### config.mk
export PLATFORM = ihp-sg13g2
export DESIGN_NAME = relay_rx_deserializer
export DESIGN_NICKNAME = d
export VERILOG_FILES = /design/src/rtl/relay_rx_deserializer.sv
export SDC_FILE = /design/constraint.sdc
export NUM_CORES = 1
export LEC_CHECK = 0
export BUFFER_PORTS_ARGS = -buffer_cell sg13g2_buf_2
export CAP_MARGIN = 20
export CORE_MARGIN = 25
export CORE_UTILIZATION = 50
export DETAILED_ROUTE_END_ITERATION = 8
export PLACE_DENSITY = 0.73
export SETUP_SLACK_MARGIN = 0.4
export SYNTH_ARGS = -nofsm -noshare
export SYNTH_HDL_FRONTEND = slang
export SYNTH_SLANG_ARGS = --single-unit
### constraint.sdc
create_clock -name clk -period 3.35 [get_ports clk]
set_input_delay 0 -clock clk [delete_from_list [all_inputs] [get_ports clk]]
set_output_delay 0 -clock clk [all_outputs]
set_load 0.005 [all_outputs]
### src/rtl/relay_rx_deserializer.sv
// Relay link receiver: recovers start/4-data/stop frames from the raw serial input into nibbles.
// Optional RELAY_RX_GLITCH_FILTER_EN: 2-of-3 majority vote around mid-bit, decisions one cycle later.
module relay_rx_deserializer #(
    parameter int BIT_CYCLES_READER = 16,
    parameter int BIT_CYCLES_TAG    = 32,
    parameter int CNT_W             = 6
) (
    input  logic       clk,
    input  logic       reset,
    input  logic       reader_mode,
    input  logic       relay_in,
    output logic [3:0] nibble_out,
    output logic       nibble_valid,
    output logic       frame_error,
    output logic       busy
);

`ifdef RELAY_RX_GLITCH_FILTER_EN
    localparam int FILT = 1;
`else
    localparam int FILT = 0;
`endif

    // The first sample lands at mid-bit; the vote needs one extra cycle of history.
    localparam logic [CNT_W-1:0] PER_READER  = CNT_W'(BIT_CYCLES_READER);
    localparam logic [CNT_W-1:0] PER_TAG     = CNT_W'(BIT_CYCLES_TAG);
    localparam logic [CNT_W-1:0] HALF_READER = CNT_W'(BIT_CYCLES_READER / 2 - 1 + FILT);
    localparam logic [CNT_W-1:0] HALF_TAG    = CNT_W'(BIT_CYCLES_TAG / 2 - 1 + FILT);

    typedef enum logic [1:0] {
        S_IDLE,
        S_START,
        S_DATA,
        S_STOP
    } state_e;

    state_e           state_q;
    logic             sync1_q;
    logic             sync2_q;
    logic             prev_q;
    logic [CNT_W-1:0] timer_q;
    logic [CNT_W-1:0] period_q;
    logic [1:0]       bit_cnt_q;
    logic [3:0]       shift_q;
    logic [3:0]       nibble_q;
    logic             valid_q;
    logic             error_q;
    logic             busy_q;
    logic             start_edge;
    logic             bit_sample;

`ifdef RELAY_RX_GLITCH_FILTER_EN
    logic prev2_q;

    always_ff @(posedge clk) begin
        if (reset) prev2_q <= 1'b0;
        else       prev2_q <= prev_q;
    end

    assign bit_sample = (sync2_q & prev_q) | (sync2_q & prev2_q) | (prev_q & prev2_q);
`else
    assign bit_sample = sync2_q;
`endif

    assign start_edge = sync2_q & ~prev_q;

    always_ff @(posedge clk) begin
        if (reset) begin
            state_q   <= S_IDLE;
            sync1_q   <= 1'b0;
            sync2_q   <= 1'b0;
            prev_q    <= 1'b0;
            timer_q   <= '0;
            period_q  <= '0;
            bit_cnt_q <= '0;
            shift_q   <= 4'h0;
            nibble_q  <= 4'h0;
            valid_q   <= 1'b0;
            error_q   <= 1'b0;
            busy_q    <= 1'b0;
        end else begin
            // NOTE: non-blocking throughout, so sync2_q/prev_q below are last cycle's values.
            sync1_q <= relay_in;
            sync2_q <= sync1_q;
            prev_q  <= sync2_q;
            valid_q <= 1'b0;
            error_q <= 1'b0;

            unique case (state_q)
                S_IDLE: begin
                    if (start_edge) begin
                        state_q  <= S_START;
                        period_q <= reader_mode ? PER_READER : PER_TAG;
                        timer_q  <= reader_mode ? HALF_READER : HALF_TAG;
                        busy_q   <= 1'b1;
                    end
                end
                S_START: begin
                    if (timer_q == '0) begin
                        if (bit_sample) begin
                            state_q   <= S_DATA;
                            timer_q   <= period_q - CNT_W'(1);
                            bit_cnt_q <= '0;
                        end else begin
                            state_q <= S_IDLE;
                            busy_q  <= 1'b0;
                        end
                    end else begin
                        timer_q <= timer_q - CNT_W'(1);
                    end
                end
                S_DATA: begin
                    if (timer_q == '0) begin
                        shift_q   <= {shift_q[2:0], bit_sample};
                        timer_q   <= period_q - CNT_W'(1);
                        bit_cnt_q <= bit_cnt_q + 2'd1;
                        if (bit_cnt_q == 2'd3) state_q <= S_STOP;
                    end else begin
                        timer_q <= timer_q - CNT_W'(1);
                    end
                end
                S_STOP: begin
                    if (timer_q == '0) begin
                        if (!bit_sample) begin
                            nibble_q <= shift_q;
                            valid_q  <= 1'b1;
                        end else begin
                            error_q <= 1'b1;
                        end
                        busy_q  <= 1'b0;
                        state_q <= S_IDLE;
                    end else begin
                        timer_q <= timer_q - CNT_W'(1);
                    end
                end
                default: state_q <= S_IDLE;
            endcase
        end
    end

    assign nibble_out   = nibble_q;
    assign nibble_valid = valid_q;
    assign frame_error  = error_q;
    assign busy         = busy_q;

endmodule

=== Word-level counts from Yosys, hierarchy flattened ===
Index checks and enable logic that the tools add are counted.

* $mul: 0
* Equality and inequality tests: 13
* Div/mod/pow operators: 0
* Magnitude comparators: 0
* Muxes and demuxes: 26
* Reductions and logical operators: 12
* Shift operators: 0
* Bitwise logic cells: 5
* Add/sub/neg operators: 3

{| class="wikitable"
|+ Operators by type and width
! operator !! number
|-
| $mux 6 || 6
|-
| $pmux 6 s4 || 1
|-
| $mux 2 || 9
|-
| $ne 2x2->1 const B || 8
|-
| $sub 6x1->6 const B || 2
|-
| $reduce_and 5->1 || 2
|-
| $pmux 2 s4 || 1
|-
| $eq 2x2->1 const B || 3
|-
| $logic_not 6->1 || 1
|-
| $mux 1 || 6
|-
| $reduce_and 3->1 || 2
|-
| $mux 4 || 1
|-
| $not 1->1 || 4
|-
| $pmux 2 s2 || 1
|-
| $reduce_and 2->1 || 2
|-
| $reduce_and 4->1 || 1
|-
| $ne 3x3->1 const B || 1
|-
| $pmux 1 s3 || 1
|-
| $reduce_bool 3->1 || 1
|-
| $reduce_or 3->1 || 1
|-
| $add 2x1->2 const B || 1
|-
| $eq 2x1->1 const B || 1
|-
| $logic_not 2->1 || 1
|-
| $reduce_bool 2->1 || 1
|-
| $and 1x1->1 || 1
|}

* Memories kept: 0
* Output and inout bits: 7
* Input bits: 4
* Logic and storage cells: 71
* Bits in latches: 0
* Bits in writable memories: 0
* Bits in registers: 30
* Bits in read-only memories: 0

=== Depth between registers and ports, before layout ===
Gate-level depths: netlist (run 1).

* Depth after elaboration: 4
* Mapped depth: 6
* Gate-level depth less buffers: 4

=== Worst setup path before layout (run 1) ===
OpenSTA, ideal clock, no wires.

* Path type: reg2reg
* From: reg timer_q[0]
* To: reg nibble_q[0], in the netlist nibble_out[0]
* Path slack: 2.268 ns
* Stages on the path, launching flop included: 7
* Period minus slack after synthesis: 1.082 ns
* Arrival: 0.956 ns
* Path buffers: 2
* Cells stage by stage: dfrbpq_1 buf_8 or4_1 buf_4 nor4_2 nand2b_1 a21oi_1

* Longest elaborated chain between the ends: 2

{| class="wikitable"
|+ RTL lines
! what !! RTL line !! text
|-
| start, declared || 41 || <nowiki>logic [CNT_W-1:0] timer_q;</nowiki>
|-
| start signal, assigned || 94 || <nowiki>timer_q <= reader_mode ? HALF_READER : HALF_TAG;</nowiki>
|-
| start signal, assigned || 102 || <nowiki>timer_q <= period_q - CNT_W'(1);</nowiki>
|-
| start signal, assigned || 109 || <nowiki>timer_q <= timer_q - CNT_W'(1);</nowiki>
|-
| $logic_not 6->1 || 123 || <nowiki>if (timer_q == '0) begin</nowiki>
|-
| $reduce_and 3->1 (no line) || -- ||
|-
| end signal, assigned || 125 || <nowiki>nibble_q <= shift_q;</nowiki>
|-
| end, declared || 45 || <nowiki>logic [3:0] nibble_q;</nowiki>
|}

No other way between the ends.
A chain may end at the register's enable or synchronous reset.

=== Worst setup path after layout (run 1) ===
* From: reg timer_q[0]
* To: reg shift_q[2]

* Longest elaborated chain between the ends: 2

{| class="wikitable"
|+ RTL lines
! what !! RTL line !! text
|-
| $logic_not 6->1 || 113 || <nowiki>if (timer_q == '0) begin</nowiki>
|-
| $reduce_and 2->1 (no line) || -- ||
|-
| end signal, assigned || 114 || <nowiki>shift_q <= {shift_q[2:0], bit_sample};</nowiki>
|-
| end, declared || 44 || <nowiki>logic [3:0] shift_q;</nowiki>
|}

No other way between the ends.

==> flow_metrics.tcl, run 1 <==
set metrics [dict create \
    run_status "finished clean" \
    num_rows 18 \
    synthCells 139 \
    min_period_ps 1400 \
    worstReg2RegEnd "shift_q[2]$_SDFFE_PP0P_" \
    finalCritPeriodShare_pct 41.9 \
    numCtsBuffers 5 \
    yosys_warnings 1 \
    grt_first_pass_wirelength_um 6210 \
    synth.distinct_cells 31 \
    cp-startpoint "timer_q[0]$_SDFFE_PP0P_" \
    power_frac_clock_pct 20.1 \
    wl_metal3_um 1460 \
    power_frac_comb_pct 7.9 \
    total_leakage_power_nw 132 \
    clock_latency_ps 190 \
    drtAntennaViolNets 0 \
    worstHoldPathCells 1 \
    clk_pin_slew_ps 50 \
    grt_max_degree 9 \
    grt_overflow 0 \
    wl_metal4_um 129 \
    dieWidth_um 120 \
    final_cell_mix "dfrbpq_1, tiehi, a21oi_1" \
    skew_ps 4.01 \
    antenna_found_initial 0 \
    grt_pass1_vias 1019 \
    cts_tree "built" \
    worst_slew_pin_slew_ps 361 \
    dr_total_vias 1040 \
    fillers 262 \
    synth_area_um2 2450 \
    hold-path-endpoint "bit_sample$_SDFF_PP0_" \
    hold_path_startpoint "sync1_q$_SDFF_PP0_" \
    regToRegSetupSlack_ps 1950 \
    drv_slew 0 \
    finish.utilization_pct 58.9 \
    rsz0062_at_grt "false" \
    cp-end-kind "flop" \
    setup_viol 0 \
    ff2ff_path_depth 4 \
    antennaDiodeCount 0 \
    drt_wl_total_um 3730 \
    finalHoldViolCount 0 \
    coreArea_um2 4740 \
    reg2reg_from "timer_q[0]$_SDFFE_PP0P_" \
    intPower_uw 507 \
    swShare_pct 16.5 \
    area_delta_synth_final_pct 13.7 \
    firstDrtPassIters 4 \
    drv_cap 0 \
    highest_layer "Metal4" \
    yosysSeqAreaShare_pct 51.9 \
    hpwl_um 2960 \
    setup_tns_ps 0 \
    first_iter_violations 86 \
    final_nets 187 \
    wl_per_cell_um 20.4 \
    drv_fanout 0 \
    critPathMaxFanout 8 \
    die-area_um2 14400 \
    gp_congestion 0.478 \
    ys_ff_latch 26 \
    portBuffers 10 \
    drc 0 \
    cp.required_ps 3410 \
    clockBufferDepth 2 \
    io_pins 11 \
    seqPwrFrac_pct 72.0 \
    die_h_um 120 \
    hold_class "reg2reg" \
    root_buffer "buf_4" \
    critPathKind "reg2reg" \
    cp.arrival_ps 1460 \
    max_slew_margin_pct 85.6 \
    ir_worst_vdd_v 0.00265 \
    h-tree-depth 2 \
    vias_per_cell 5.68 \
    initial_core_util_pct 51.8 \
    startpoint_type "flop" \
    p_sw_uw 100 \
    tapCellCount 0 \
    track_usage_pct 3.84 \
    clock-sinks 26 \
    p_per_area_nw_per_um2 218 \
    max_freq_ghz 0.713 \
    drt-metal2-wl_um 2140 \
    syn_area_per_cell_um2 17.7 \
    drive_gt1_share_pct 10.4 \
]
==> metal layers <==
layer	vias up	track usage [%]
Metal3	28	5.50
Metal1	563	-
Metal4	0	0
Metal5	-	0
Metal2	449	10.5
==> worst max path at each step <==
stage	endpoint	slack, ps	depth (start not counted)
after floorplan	nibble_out[0]$_SDFFE_PP0P_	2270	6
after global placement	shift_q[0]$_SDFFE_PP0P_	2030	4
after detailed placement	shift_q[2]$_SDFFE_PP0P_	1970	4
after CTS	shift_q[2]$_SDFFE_PP0P_	1950	4
after global routing	shift_q[2]$_SDFFE_PP0P_	1820	4
final	shift_q[2]$_SDFFE_PP0P_	1950	4
==> Yosys cell counts <==
library cell | count | area, um2
nor4_1 | 3 | 32.7
o21ai_1 | 6 | 54.4
or2_2 | 1 | 10.9
dfrbpq_1 | 26 | 1270
buf_4 | 3 | 43.5
nand2_1 | 10 | 72.6
nor2b_1 | 11 | 99.8
xnor2_1 | 1 | 14.5
nor3_1 | 5 | 45.4
inv_1 | 4 | 21.8
or3_2 | 1 | 14.5
a221oi_1 | 1 | 14.5
nor4_2 | 2 | 43.5
xor2_1 | 1 | 14.5
buf_8 | 2 | 47.2
and2_1 | 2 | 18.1
and3_1 | 1 | 12.7
nand2b_1 | 8 | 72.6
mux2_1 | 8 | 145
tiehi | 1 | 7.26
a21o_1 | 2 | 25.4
nand3_1 | 5 | 45.4
nand4_1 | 4 | 43.5
a21oi_1 | 15 | 136
or2_1 | 3 | 27.2
a22oi_1 | 1 | 10.8
nand3b_1 | 1 | 12.7
or4_1 | 1 | 14.5
buf_1 | 2 | 14.5
nor2_1 | 7 | 50.8
dlygate4sd1_1 | 1 | 14.5
==> through the flow <==
stage	instances	hold slack [ps]	area [um2]	setup WS (ps)	power, mW
after floorplan	164	90.1	2640	2270	0.483
after global placement	173	153	2660	2030	0.487
after global routing	183	276	2790	1820	0.630
after CTS	183	266	2790	1950	0.610
after detailed placement	173	154	2660	1970	0.489
final	183	264	2790	1950	0.608
==> critical path, stage by stage, from the launching register on <==
cell and delay, ps:
dfrbpq_1 250, nor4_2 310, nand4_1 400, mux2_1 220, nor2b_1 100
==> state kept, by name (all words and copies together), names as in the netlist <==
register / count
timer_q: 6
nibble_out: 4
shift_q: 4
bit_cnt_q: 2
period_q: 2
state_q: 2
bit_sample: 1
busy: 1
frame_error: 1
nibble_valid: 1
prev_q: 1
sync1_q: 1
==> logic make-up after synthesis <==
family	share of synthesized area (%)
buffers and inverters	5.77
xor gates and xnor gates	1.18
AOI/OAI and AO/OA	9.83
muxes	5.91
and+or+nand+nor	25.1
other	0.296
DFF	51.9
==> timing repair <==
action	CTS	global route
setup endpoints to repair	0	0
gates resized for setup	0	0
setup buffers	0	0
hold endpoints to repair	4	0
hold buffers	3	0
==> power by group through the flow <==
stage | clock network (mW) | registers (mW) | logic (mW)
3_5_place_dp | 0 | 0.444 | 0.0449
3_3_place_gp | 0 | 0.443 | 0.0438
2_1_floorplan | 0 | 0.441 | 0.0420
5_1_grt | 0.138 | 0.438 | 0.0539
6_report | 0.122 | 0.438 | 0.0481
4_1_cts | 0.125 | 0.438 | 0.0476
==> final cells by class <==
class	count	area, um2	share of cell area [%]
Clock buffer	5	72.6	2.60
Clock inverter	2	10.9	0.390
Inverter	4	21.8	0.780
Multi-Input combinational cell	100	1030	37.0
Sequential cell	26	1270	45.6
Tie cell	26	189	6.76
Timing Repair Buffer	20	191	6.83
(Power assumes the default switching activity.)
==> run 2: changes to the inputs <==
==> constraint.sdc (replaced) <==
create_clock -name clk -period 1.37 [get_ports clk]
set_input_delay 0 -clock clk [delete_from_list [all_inputs] [get_ports clk]]
set_output_delay 0 -clock clk [all_outputs]
set_load 0.005 [all_outputs]
==> flow_metrics.tcl, run 2 (synthesized netlist as in run 1, its figures left out) <==
set metrics [dict create \
    wl_metal3_um 1750 \
    track_usage_pct 4.23 \
    clock-sinks 26 \
    drc 0 \
    h-tree-depth 2 \
    drv_fanout 0 \
    drv_slew 0 \
    first_iter_violations 83 \
    ff2ff_path_depth 5 \
    final_common_cell "tiehi" \
    grt_pass1_vias 1151 \
    cp_slowest_cell "nor4_2" \
    regToRegSetupSlack_ps 260 \
    cp-end-kind "flop" \
    drtAntennaViolNets 0 \
    antennaDiodeCount 0 \
    vias_per_cell 5.49 \
    grt_max_degree 9 \
    critPathKind "reg2reg" \
    area_delta_synth_final_pct 24.5 \
    clk_pin_slew_ps 50 \
    firstDrtPassIters 4 \
    drt_wl_total_um 4220 \
    largest_reg_flops 6 \
    die-area_um2 14400 \
    cp_slowest_stage_delay_ps 230 \
    cts_tree "built" \
    critPathMaxFanout 5 \
    worstHoldPathCells 1 \
    numCtsBuffers 5 \
    largest_register "timer_q" \
    finish.utilization_pct 64.6 \
    hold_class "reg2reg" \
    wl_metal4_um 172 \
    clock_latency_ps 200 \
    hold_path_startpoint "sync1_q$_SDFF_PP0_" \
    cp_cell_sequence "nor4_2, nand4_1, buf_2, mux2_1, nor2b_2" \
    finalCritPeriodShare_pct 80.8 \
    final_nets 209 \
    die_h_um 120 \
    hold-path-endpoint "bit_sample$_SDFF_PP0_" \
    num_rows 18 \
    finalHoldViolCount 0 \
    portBuffers 10 \
    initial_core_util_pct 51.8 \
    coreArea_um2 4740 \
    wl_per_cell_um 20.6 \
    reg2reg_from "timer_q[1]$_SDFFE_PP0P_" \
    ir_worst_vdd_v 0.00468 \
    worst_slew_pin_slew_ps 220 \
    hpwl_um 2990 \
    max_slew_margin_pct 91.2 \
    instances_no_fill 205 \
    drv_cap 0 \
    run_status "finished clean" \
    place_ws_ps 227 \
    final_cell_mix "tiehi, buf_1, dfrbpq_1" \
    setup_viol 0 \
    dpl.cell_count 175 \
    drive_gt1_share_pct 22.4 \
    total_leakage_power_nw 121 \
    grt_first_pass_wirelength_um 6580 \
    max_freq_ghz 0.904 \
    rsz0062_at_grt "true" \
    antenna_found_initial 0 \
    root_buffer "buf_4" \
    tapCellCount 0 \
    cp.required_ps 1440 \
    clockBufferDepth 2 \
    io_pins 11 \
    timing.final.ws_setup_ps 264 \
    grt_overflow 0 \
    gp_congestion 0.476 \
    skew_ps 6.03 \
    p_per_area_nw_per_um2 503 \
    cp-startpoint "timer_q[1]$_SDFFE_PP0P_" \
    setup_tns_ps 0 \
    startpoint_type "flop" \
    worstReg2RegEnd "shift_q[3]$_SDFFE_PP0P_" \
    dr_total_vias 1125 \
    min_period_ps 1110 \
    fillers 235 \
    cp.arrival_ps 1180 \
    drt-metal2-wl_um 2290 \
    dieWidth_um 120 \
]
run 2: changes by cell type in the layout (fill, tap and decap cells not counted), sizes merged:
cell	delta
buf	+22
run 2: report_power, final:
part / switching, mW / internal, mW / total (mW)
clock network: 0.160 / 0.139 / 0.300
registers: 0.0161 / 1.06 / 1.07
logic: 0.0900 / 0.0771 / 0.167
total: 0.266 / 1.27 / 1.54
run 2: worst max-delay path by stage:
stage	end	slack [ps]	cells after the start
floorplan	nibble_out[0]$_SDFFE_PP0P_	330	6
global placement	nibble_out[2]$_SDFFE_PP0P_	290	5
detailed placement	nibble_out[1]$_SDFFE_PP0P_	230	5
CTS	shift_q[1]$_SDFFE_PP0P_	280	5
global route	shift_q[3]$_SDFFE_PP0P_	190	5
finish	shift_q[3]$_SDFFE_PP0P_	260	5
run 2: critical path: cells and delay by family, from the launching register on:
| family | cells | cell delay (ps) |
|---|---|---|
| buf+inv | 1 | 140 |
| flops | 1 | 200 |
| mux | 1 | 150 |
| simple gates | 3 | 480 |
run 2: area by class of cell:
cell class | count | area (um2) | share of cell area [%]
inverter | 4 | 21.8 | 0.712
tie | 26 | 189 | 6.17
sequential | 26 | 1280 | 42.0
clock inverter | 2 | 10.9 | 0.356
multi-input combinational | 100 | 1110 | 36.4
clock buffer | 5 | 72.6 | 2.37
timing repair buffer | 42 | 368 | 12.0
run 2: per-layer routing:
metal / track usage, % / vias up / share of wire (%)
Metal1: - / 610 / -
Metal2: 10.6 / 489 / 54
Metal3: 6.54 / 26 / 42
Metal4: 0.299 / 0 / 4.1
Metal5: 0 / - / 0
run 2: per-stage QoR:
| stage | power [mW] | hold slack [ps] | instance area (um2) |
|---|---|---|---|
| 4_1_cts | 1.53 | 271 | 2980 |
| 5_1_grt | 1.60 | 287 | 3060 |
| 3_5_place_dp | 1.20 | 156 | 2680 |
| 6_report | 1.54 | 268 | 3060 |
| 3_3_place_gp | 1.19 | 153 | 2680 |
| 2_1_floorplan | 1.19 | 90.1 | 2650 |
run 2: repair_timing:
item                                    4_1_cts  5_1_grt
setup buffers                                14        6
cloned                                        0        0
pin swaps                                    12        8
hold buffers                                  3        0
endpoints found under the setup margin       22       23
resized for setup                            15        8
hold endpoints to repair                      5        0
==> run 3: changes to the inputs <==
--- a/config.mk
+++ b/config.mk
@@ -5,12 +5,13 @@
 export SDC_FILE = /design/constraint.sdc
 export NUM_CORES = 1
 export LEC_CHECK = 0
+export ABC_AREA = 1
 export BUFFER_PORTS_ARGS = -buffer_cell sg13g2_buf_2
 export CAP_MARGIN = 20
 export CORE_MARGIN = 25
 export CORE_UTILIZATION = 50
 export DETAILED_ROUTE_END_ITERATION = 8
-export PLACE_DENSITY = 0.73
+export PLACE_DENSITY = 0.74
 export SETUP_SLACK_MARGIN = 0.4
 export SYNTH_ARGS = -nofsm -noshare
 export SYNTH_HDL_FRONTEND = slang
==> constraint.sdc (replaced) <==
create_clock -name clk -period 1.02 [get_ports clk]
set_input_delay 0 -clock clk [delete_from_list [all_inputs] [get_ports clk]]
set_output_delay 0 -clock clk [all_outputs]
set_load 0.005 [all_outputs]
==> flow_metrics.tcl, run 3 <==
set metrics [dict create \
    vias_per_cell 5.06 \
    yosys.area.top_type "dfrbpq_1" \
    p_sw_uw 968 \
    seq_area_um2 1280 \
    drt-metal2-wl_um 2340 \
    numCtsBuffers 5 \
    largest_register "timer_q" \
    synth_top_flop_cell "dfrbpq_1" \
    drc 0 \
    yosys-top-cells-area "dfrbpq_1, nand2_1, nor2_1, nor3_1, inv_1" \
    track_usage_pct 4.24 \
    synth_area_um2 2270 \
    critPathMaxFanout 4 \
    synthCells 152 \
    worst_slew_pin_slew_ps 187 \
    grt_overflow 0 \
    clockBufferDepth 2 \
    swShare_pct 30.5 \
    dpl.cell_count 201 \
    cp.arrival_ps 1150 \
    firstDrtPassIters 4 \
    clk_pin_slew_ps 90 \
    portBuffers 10 \
    die_h_um 117 \
    grt_pass1_vias 1150 \
    highest_layer "Metal4" \
    timing.final.ws_setup_ps -52.5 \
    grt_max_degree 9 \
    clock_latency_ps 210 \
    min_period_ps 1070 \
    instances_no_fill 236 \
    drt_wl_total_um 4200 \
    coreArea_um2 4290 \
    ys_ff_latch 26 \
    total_leakage_power_nw 90.1 \
    hold_class "in2reg" \
    h-tree-depth 2 \
    wl_per_cell_um 17.8 \
    place_ws_ps -60.5 \
    intPower_mw 2.21 \
    io_pins 11 \
    wl_metal4_um 198 \
    p_per_area_nw_per_um2 1020 \
    wl_metal3_um 1670 \
    dr_total_vias 1194 \
    cts_tree "built" \
    seqPwrFrac_pct 51.8 \
    area_delta_synth_final_pct 36.6 \
    finalCritPeriodShare_pct 105 \
    initial_core_util_pct 53.0 \
    hpwl_um 2830 \
    dieWidth_um 117 \
    first_iter_violations 108 \
    root_buffer "buf_2" \
    power_frac_clock_pct 10.1 \
    fillers 197 \
    synth_top_area_share_pct 56.0 \
    rsz0062_at_grt "true" \
    syn_area_per_cell_um2 15.0 \
    synth_commonest_cells "dfrbpq_1, nand2_1, nor2_1, inv_1, nor3_1" \
    grt_first_pass_wirelength_um 6670 \
    placedInstanceArea_um2 2680 \
    yosysMostFrequentCell "dfrbpq_1" \
    design_area_um2 3100 \
    final_cell_mix "buf_1, tiehi, nand2_1, buf_2" \
    drtAntennaViolNets 0 \
    final_common_cell "buf_1" \
    run_status "finished with violations" \
    die-area_um2 13800 \
    synth.distinct_cells 16 \
    yosys_warnings 1 \
    max_freq_ghz 0.932 \
    cp-end-kind "flop" \
    largest_reg_flops 6 \
    antennaDiodeCount 0 \
    finalHoldViolCount 0 \
    setup_viol 13 \
    clock-sinks 26 \
    critPathKind "reg2reg" \
    skew_ps 13.2 \
    yosysSeqAreaShare_pct 56.0 \
    multiInputGateArea_um2 1020 \
    tapCellCount 0 \
    ir_worst_vdd_v 0.0207 \
    drv_fanout 0 \
    antenna_found_initial 0 \
    gp_congestion 0.493 \
    final_nets 240 \
    drv_cap 0 \
    max_slew_margin_pct 92.6 \
    violations "negative setup slack" \
    drive_gt1_share_pct 27.5 \
    power_frac_comb_pct 38.1 \
    cp.required_ps 1090 \
    drv_slew 0 \
    num_rows 17 \
    startpoint_type "flop" \
]
==> run 3: worst max-delay path: stages, from the launching register on <==
cell	delay (ps)
dfrbpq_2	210
nor2_2	70
nand4_1	150
nor2_2	140
nand2_2	100
nor2_2	120
nor2_1	70
nor3_2	80
==> run 3: worst paths after layout <==
path / start / endpoint / slack [ps] / cells after the start
worst min register to register: sync1_q$_SDFF_PP0_ / bit_sample$_SDFF_PP0_ / 270 / 1
worst max register to register: timer_q[0]$_SDFFE_PP0P_ / nibble_out[1]$_SDFFE_PP0P_ / -50 / 7
worst max-delay path: timer_q[0]$_SDFFE_PP0P_ / nibble_out[1]$_SDFFE_PP0P_ / -50 / 7
worst min-delay path: reader_mode / period_q[5]$_SDFFE_PP0P_ / 50 / 4
==> run 3: per-stage QoR <==
step | TNS (ps) | power [mW] | utilization (%) | hold slack (ps)
5_1_grt | -2010 | 3.38 | 72.4 | 29.2
3_3_place_gp | -38.3 | 2.52 | 62.6 | 156
3_5_place_dp | -280 | 2.54 | 62.6 | 156
4_1_cts | -28.5 | 3.04 | 68.4 | 32.6
6_report | -390 | 3.18 | 72.4 | 49.2
2_1_floorplan | 0 | 2.26 | - | 90.1
==> run 3: cells by family (layout without fill, tap and decap cells) <==
family,Yosys count,after routing,synth area share (%)
DFF,26,26,56.0
other,1,26,0.319
AOI/OAI and AO/OA,23,23,9.18
buffers and inverters,22,81,5.43
xor gates and xnor gates,1,1,0.638
and+or+nand+nor,79,79,28.4
==> run 3: what timing repair did <==
| action | 4_1_cts | 5_1_grt |
|---|---|---|
| pin swaps | 10 | 15 |
| endpoints found under the setup margin | 23 | 23 |
| gates cloned | 0 | 0 |
| setup buffers | 15 | 11 |
| gates resized for setup | 15 | 19 |
| hold endpoints to repair | 4 | 0 |
| hold buffers | 2 | 0 |
==> run 3: area by class of cell <==
class	count	area share, %
clock buffer	5	1.46
clock inverter	2	0.351
inverter	20	3.74
multi-input combinational	103	32.8
sequential	26	41.4
tie	26	6.08
timing repair buffer	54	14.1
==> run 3: power groups by stage <==
stage | logic (mW) | registers (mW) | clock network [mW]
floorplan | 0.602 | 1.66 | 0
CTS | 1.07 | 1.64 | 0.328
global placement | 0.850 | 1.67 | 0
finish | 1.21 | 1.65 | 0.319
detailed placement | 0.865 | 1.67 | 0
global route | 1.35 | 1.65 | 0.378
==> run 3: layer usage <==
metal   vias to the layer above  GRT usage (%)
Metal4                        0          0.101
Metal3                       35           6.48
Metal5                        -              0
Metal2                      510           10.9
Metal1                      649              -
